$ cat src/rtl/fabric_cfg_pkg.sv
// Shared types, default sizing and checksum helper for the fabric configuration loader.
package fabric_cfg_pkg;

    typedef enum logic [2:0] {
        IDLE,
        LD_LUT,
        LD_SB,
        LD_FF,
        LD_CSUM,
        DONE,
        ERROR
    } state_t;

    localparam int unsigned DEF_NUM_LUT = 8;
    localparam int unsigned DEF_LUT_K   = 5;
    localparam int unsigned DEF_NUM_SB  = 7;
    localparam int unsigned DEF_SB_W    = 32;
    localparam int unsigned DEF_WORD_W  = 32;

    localparam int unsigned LUT_BITS    = 2 ** DEF_LUT_K;
    localparam int unsigned LUT_SLICE   = LUT_BITS + 1;
    localparam int unsigned TOTAL_WORDS = DEF_NUM_LUT + DEF_NUM_SB + 2;

    // Widest stream word the checksum helper handles; narrower words are zero-extended.
    localparam int unsigned CSUM_MAX_W  = 64;

    function automatic logic [CSUM_MAX_W-1:0] csum_fold(
        input logic [CSUM_MAX_W-1:0] acc,
        input logic [CSUM_MAX_W-1:0] word
    );
        return acc ^ word;
    endfunction

    function automatic int unsigned imax(input int unsigned a, input int unsigned b);
        return (a > b) ? a : b;
    endfunction

endpackage

$ cat src/rtl/cfg_shadow_bank.sv
// Shadow register array with masked per-entry writes and an atomic copy to the live register.
module cfg_shadow_bank
    import fabric_cfg_pkg::*;
#(
    parameter int unsigned N = 8,
    parameter int unsigned W = 33
) (
    input  logic           clock,
    input  logic           reset_n,
    input  logic           clear,
    input  logic           commit,
    input  logic [N-1:0]   wr_en,
    input  logic [W-1:0]   wr_mask,
    input  logic [N*W-1:0] wr_data,
    output logic [N*W-1:0] live
);

    logic [N*W-1:0] shadow;
    logic [N*W-1:0] shadow_n;
    logic [N*W-1:0] bit_mask;

    // Expand the per-entry enable and per-bit mask, then merge new data into the shadow.
    always_comb begin
        bit_mask = '0;
        for (int unsigned i = 0; i < N; i++) begin
            bit_mask[i*W +: W] = wr_en[i] ? wr_mask : '0;
        end
        if (clear) begin
            shadow_n = '0;
        end else begin
            shadow_n = (shadow & ~bit_mask) | (wr_data & bit_mask);
        end
    end

    // Shadow and live storage; live only moves on commit so no partial state is visible.
    always_ff @(posedge clock or negedge reset_n) begin
        if (!reset_n) begin
            shadow <= '0;
            live   <= '0;
        end else begin
            shadow <= shadow_n;
            if (commit) begin
                live <= shadow;
            end
        end
    end

endmodule

$ cat src/rtl/fabric_config_loader.sv
// Streaming configuration loader: assembles LUT/switch-box shadows and commits on a good checksum.
module fabric_config_loader
    import fabric_cfg_pkg::*;
#(
    parameter int unsigned NUM_LUT = DEF_NUM_LUT,
    parameter int unsigned LUT_K   = DEF_LUT_K,
    parameter int unsigned NUM_SB  = DEF_NUM_SB,
    parameter int unsigned SB_W    = DEF_SB_W,
    parameter int unsigned WORD_W  = DEF_WORD_W
) (
    input  logic                               clock,
    input  logic                               reset_n,
    input  logic                               cfg_start,
    input  logic                               cfg_abort,
    input  logic                               cfg_valid,
    input  logic [WORD_W-1:0]                  cfg_data,
    output logic                               cfg_ready,
    output logic [NUM_LUT*(2**LUT_K+1)-1:0]    lut_cfg,
    output logic [NUM_SB*SB_W-1:0]             sb_cfg,
    output logic                               cfg_busy,
    output logic                               cfg_done,
    output logic                               cfg_error
);

    localparam int unsigned L_BITS  = 2 ** LUT_K;
    localparam int unsigned L_SLICE = L_BITS + 1;
    localparam int unsigned CNT_W   = $clog2(imax(NUM_LUT, NUM_SB) + 1);

    localparam logic [L_SLICE-1:0] TT_MASK = {1'b0, {L_BITS{1'b1}}};
    localparam logic [L_SLICE-1:0] FF_MASK = {1'b1, {L_BITS{1'b0}}};

    state_t              state, state_n;
    logic [CNT_W-1:0]    cnt, cnt_n;
    logic [WORD_W-1:0]   acc, acc_n;
    logic                ready_n, busy_n, done_n, error_n;
    logic                accept;
    logic                last_lut, last_sb;
    logic [CSUM_MAX_W-1:0] fold;

    logic [NUM_LUT-1:0]         lut_wr_en;
    logic [L_SLICE-1:0]         lut_mask;
    logic [NUM_LUT*L_SLICE-1:0] lut_data;
    logic [NUM_SB-1:0]          sb_wr_en;
    logic [NUM_SB*SB_W-1:0]     sb_data;
    logic                       shadow_clear;
    logic                       commit;

    assign accept   = cfg_valid && cfg_ready && !cfg_abort;
    assign last_lut = (cnt == CNT_W'(NUM_LUT - 1));
    assign last_sb  = (cnt == CNT_W'(NUM_SB - 1));
    assign fold     = csum_fold(CSUM_MAX_W'(acc), CSUM_MAX_W'(cfg_data));

    // Place the incoming word into every slice; the write enables pick which entries take it.
    always_comb begin
        lut_data = '0;
        for (int unsigned i = 0; i < NUM_LUT; i++) begin
            lut_data[i*L_SLICE +: L_SLICE] = {cfg_data[WORD_W-1-i], cfg_data[L_BITS-1:0]};
        end
        sb_data = '0;
        for (int unsigned j = 0; j < NUM_SB; j++) begin
            sb_data[j*SB_W +: SB_W] = cfg_data[SB_W-1:0];
        end
    end

    // Next-state, counter, checksum and shadow write control.
    always_comb begin
        state_n      = state;
        cnt_n        = cnt;
        acc_n        = acc;
        busy_n       = cfg_busy;
        done_n       = cfg_done;
        error_n      = cfg_error;
        lut_wr_en    = '0;
        lut_mask     = '0;
        sb_wr_en     = '0;
        shadow_clear = 1'b0;
        commit       = 1'b0;

        case (state)
            IDLE, DONE, ERROR: begin
                if (cfg_start && cfg_abort) begin
                    state_n = IDLE;
                    done_n  = 1'b0;
                    error_n = 1'b0;
                end else if (cfg_start) begin
                    state_n      = LD_LUT;
                    cnt_n        = '0;
                    acc_n        = '0;
                    busy_n       = 1'b1;
                    done_n       = 1'b0;
                    error_n      = 1'b0;
                    shadow_clear = 1'b1;
                end
            end
            LD_LUT, LD_SB, LD_FF, LD_CSUM: begin
                if (cfg_abort) begin
                    state_n      = IDLE;
                    cnt_n        = '0;
                    acc_n        = '0;
                    busy_n       = 1'b0;
                    done_n       = 1'b0;
                    error_n      = 1'b0;
                    shadow_clear = 1'b1;
                end else if (accept) begin
                    case (state)
                        LD_LUT: begin
                            lut_wr_en = NUM_LUT'(1) << cnt;
                            lut_mask  = TT_MASK;
                            acc_n     = fold[WORD_W-1:0];
                            if (last_lut) begin
                                state_n = LD_SB;
                                cnt_n   = '0;
                            end else begin
                                cnt_n = cnt + 1'b1;
                            end
                        end
                        LD_SB: begin
                            sb_wr_en = NUM_SB'(1) << cnt;
                            acc_n    = fold[WORD_W-1:0];
                            if (last_sb) begin
                                state_n = LD_FF;
                                cnt_n   = '0;
                            end else begin
                                cnt_n = cnt + 1'b1;
                            end
                        end
                        LD_FF: begin
                            lut_wr_en = '1;
                            lut_mask  = FF_MASK;
                            acc_n     = fold[WORD_W-1:0];
                            state_n   = LD_CSUM;
                            cnt_n     = '0;
                        end
                        default: begin
                            busy_n = 1'b0;
                            if (cfg_data == acc) begin
                                commit  = 1'b1;
                                state_n = DONE;
                                done_n  = 1'b1;
                            end else begin
                                state_n = ERROR;
                                error_n = 1'b1;
                            end
                        end
                    endcase
                end
            end
            default: begin
                state_n = IDLE;
            end
        endcase

        ready_n = (state_n == LD_LUT) || (state_n == LD_SB) ||
                  (state_n == LD_FF)  || (state_n == LD_CSUM);
    end

    // State and status registers; cfg_ready is registered from the next state alone.
    always_ff @(posedge clock or negedge reset_n) begin
        if (!reset_n) begin
            state     <= IDLE;
            cnt       <= '0;
            acc       <= '0;
            cfg_ready <= 1'b0;
            cfg_busy  <= 1'b0;
            cfg_done  <= 1'b0;
            cfg_error <= 1'b0;
        end else begin
            state     <= state_n;
            cnt       <= cnt_n;
            acc       <= acc_n;
            cfg_ready <= ready_n;
            cfg_busy  <= busy_n;
            cfg_done  <= done_n;
            cfg_error <= error_n;
        end
    end

    cfg_shadow_bank #(
        .N (NUM_LUT),
        .W (L_SLICE)
    ) u_lut_bank (
        .clock   (clock),
        .reset_n (reset_n),
        .clear   (shadow_clear),
        .commit  (commit),
        .wr_en   (lut_wr_en),
        .wr_mask (lut_mask),
        .wr_data (lut_data),
        .live    (lut_cfg)
    );

    cfg_shadow_bank #(
        .N (NUM_SB),
        .W (SB_W)
    ) u_sb_bank (
        .clock   (clock),
        .reset_n (reset_n),
        .clear   (shadow_clear),
        .commit  (commit),
        .wr_en   (sb_wr_en),
        .wr_mask ('1),
        .wr_data (sb_data),
        .live    (sb_cfg)
    );

endmodule

$ cat config.mk
export PLATFORM = asap7
export DESIGN_NAME = fabric_config_loader
export DESIGN_NICKNAME = d
export VERILOG_FILES = /design/src/rtl/fabric_cfg_pkg.sv /design/src/rtl/cfg_shadow_bank.sv /design/src/rtl/fabric_config_loader.sv
export SDC_FILE = /design/constraint.sdc
export NUM_CORES = 2
export LEC_CHECK = 0
export ABC_AREA = 1
export BUFFER_PORTS_ARGS = -buffer_cell BUFx2_ASAP7_75t_R
export CAP_MARGIN = 10
export CORE_UTILIZATION = 53
export CORNER = BC
export DETAILED_ROUTE_END_ITERATION = 10
export PLACE_DENSITY = 0.74
export RECOVER_POWER = 25
export SYNTH_ARGS = -nofsm -noshare
export SYNTH_HDL_FRONTEND = slang
export SYNTH_SLANG_ARGS = --single-unit
export TNS_END_PERCENT = 5
$ cat constraint.sdc
# times in ps, capacitances in fF
create_clock -name clock -period 490 [get_ports clock]
set_input_delay 73.5 -clock clock [delete_from_list [all_inputs] [get_ports clock]]
set_output_delay 73.5 -clock clock [all_outputs]
set_load 0.5 [all_outputs]
==> results_dict.tcl <==
set metrics [dict create \
    initial_util_pct 53.56 \
    grt_remaining_overflow 0 \
    global_route.usage.total_pct 13.16 \
    chipHeight_um 38.51 \
    drt.antenna.violating_nets 0 \
    cts_repair_resize_count 0 \
    postLayoutSetupSlackWorst_ps 118.3 \
    yosysTopAreaCellShare_pct 54.69 \
    post_synth_most_frequent_cells "INVx1 (1,040), DFFASRHQNx1 (1,019), NOR2x1 (984)" \
    grtUsagem2_pct 34.04 \
    hold_path_depth 3 \
    ys_seq_area_share_pct 54.69 \
    design.core.area_um2 1319 \
    setup.worst_path.class "reg -> reg" \
    critPathMaxStageDelay_ps 64 \
    synth_area_per_cell_um2 0.1376 \
    m2_routed_wirelength_after_detailed_routing_mm 5.936 \
    worst-r2r-setup-slack_ps 118 \
    fillCellCount 6914 \
    ordered_list_of_cells_on_the_worst_path "INVx2, AO21x2, INVx2, NOR2x1, INVx1, NAND2x1, NOR2x2, BUFx3, BUFx6f, NOR2x1, AO21x1" \
    drtIter0Drc 1714 \
    synth_area_leaders "DFFASRHQNx1 (55%), NOR2x1 (12%), AO21x1 (10%), INVx1 (6.4%), AND2x2 (6.3%)" \
    drive_above_1_share_pct 23.07 \
    postSynthRegisterBits 1019 \
    post_drt_via_cell_ratio 6.850 \
    busiest_layer "M2" \
    p_total_mw 4.928 \
    asyncSetResetFlopFracSynth_pct 100.0 \
    timing.critical_path.to_type "register" \
    timing.clock.skew_ps 10.73 \
    worst-endpoint-required_ps 558 \
    clkLatencyLatePin_ps 85 \
    drcViolationCount 0 \
    worstSetupStartpointType "register" \
    ctsLongestPathBuffers 3 \
    total_leakage_power_nw 459.3 \
    slew_viol_final 305 \
    timing.fmax_ghz 2.690 \
    cts_root_buffer "BUFx8" \
    numCtsBuffers 51 \
    detailroute.via_count 47100 \
    drt_wl_total_mm 16.68 \
    m4_wirelength_mm 2.317 \
    cp_slowest_cell "DFFASRHQNx1" \
    yosys.area.top_type "DFFASRHQNx1" \
    worstPathArrival_ps 439 \
    global_placement_routability_congestion 0.5924 \
    largest_net_degree_at_the_start_of_global_routing 134 \
    post-synth-top-count-cell "INVx1" \
    vdd.ir_drop.worst_mv 3.973 \
    die_outline_area_um2 1483 \
    dpl_worst_slack_ps 108.1 \
    holdCritStartpoint "cfg_start" \
    syn-instance-count 5133 \
    tritoncts_num_sinks 1019 \
    fin_crit_sh_pct 75.86 \
    finalHoldViolations 0 \
    place_hpwl_mm 11.10 \
    r2r_cells 11 \
    std_cell_rows 134 \
    tightest_slew_ps 501.2 \
    timing.max_cap.violations 3 \
    max_slew_margin_pct -56.62 \
    critPathTopFamily "simple AND/OR/NAND/NOR gates" \
    clk_transition_reported_paths_ps 16 \
    run_status "complete, but fails checks" \
    failing_checks "capacitance limit, slew limit" \
    nets 6536 \
    m3_length_mm 7.986 \
    dieWidth_um 38.51 \
    cts_tree "built" \
    yosys_most_used_dff "DFFASRHQNx1" \
    use_m3_pct 25.95 \
    fin_setup_tns_ps 0 \
    htree_levels 2 \
    grt_pass1_wl_mm 24.44 \
    setup_viol 0 \
    syn_to_final_growth_pct 14.05 \
    ys_types 28 \
    timing.rr.start "state[2]" \
    drt-wirelength-per-cell_um 2.425 \
    critical_path.n_buffers_inverters 5 \
    ys_warn_count 1 \
    min_period_ps 371.7 \
    ioPinCount 529 \
    hold_path_end "state[2]" \
    groute.layer.m4.usage_pct 2.972 \
    grt_setup_unrepaired "no" \
    n_antenna_cell 0 \
    rr_endpoint "u_sb_bank.live[215]" \
    crit_path_max_fanout 64 \
    worstHoldPathType "in -> reg" \
    drt_first_pass_iters 4 \
    vias_in_the_first_global_route 40600 \
    placement.io_buffers 528 \
    mappedNetlistArea_um2 706.4 \
    total_power_divided_by_cell_area_nw_per_um2 6116 \
]
==> flip-flops by register name (all words and copies together) (netlist names) <==
name               cells
u_sb_bank.shadow     224
cfg_done               1
cfg_busy               1
cnt                    4
u_lut_bank.shadow    264
acc                   32
cfg_ready              1
u_sb_bank.live       224
u_lut_bank.live      264
cfg_error              1
state                  3
==> worst min-delay path: stages <==
cell    delay, ps
BUFx2          14
NOR2x1         10
AO32x1         20
==> routing by layer <==
layer,share of wire (%),up-vias
M4,14,420
M5,2.6,4
M7,0,-
M1,-,16890
M3,48,3683
M2,36,26100
M6,0.024,0
==> logic make-up after synthesis <==
kind of cell,synth area share (%)
AOI/OAI and AO/OA,13.35
xor gates and xnor gates,1.430
buffers and inverters,10.47
DFF,54.69
other,0.006192
and+or+nand+nor,20.06
==> metrics by stage <==
| stage | hold slack [ps] | cells | util [%] | cell area [um2] |
|---|---|---|---|---|
| CTS | 11.12 | 6876 | 61.14 | 806.3 |
| floorplan | 38.09 | 6151 | - | 750.9 |
| global placement | 39.04 | 6779 | 59.47 | 784.3 |
| global route | 14.99 | 6876 | 61.09 | 805.6 |
| finish | 22.10 | 6876 | 61.09 | 805.6 |
| detailed placement | 39.33 | 6779 | 59.47 | 784.3 |
==> layout by cell type, fill, tap and decap left out, types with 33 or more instances in the layout <==
master          n
NOR2x1        984
TIEHIx1      1019
AND3x1         74
AO21x2        179
XOR2x2         33
BUFx3          68
AND2x2        508
BUFx16f        47
INVx1        1039
DFFASRHQNx1  1019
AO21x1        840
BUFx2         551
NAND2x1        38
==> repair_timing <==
action	4_1_cts	5_1_grt
hold buffers	3	0
endpoints found under the hold margin	8	0
setup buffers	0	0
==> worst max path at each step <==
| stage | start | to | depth (start not counted) |
|---|---|---|---|
| final | state[2] | u_sb_bank.live[215] | 11 |
| after global routing | state[2] | u_sb_bank.live[211] | 11 |
| after CTS | state[2] | u_sb_bank.live[117] | 11 |
| after detailed placement | cfg_abort | u_sb_bank.shadow[76] | 8 |
| after global placement | cfg_abort | u_sb_bank.shadow[70] | 9 |
| after floorplan | cfg_data[29] | u_sb_bank.live[100] | 15 |
==> power breakdown <==
group / switching, mW / leakage [nW] / internal, mW
registers: 0.0189 / 117 / 2.20
clock network: 1.12 / 21.0 / 1.17
logic: 0.317 / 322 / 0.0991
==> cell type report <==
class	instances	area [um2]	area share [%]
multi-input cells	2721	246.2	30.56
clock inverters	18	1.895	0.2353
flip-flops and latches	1019	386.3	47.95
inverters	1042	45.64	5.665
repair buffers	645	51.29	6.367
tie cells	1019	44.57	5.532
clock buffers	76	19.96	2.478
well taps	336	9.798	1.216
Power figures use the tool's default switching activity.
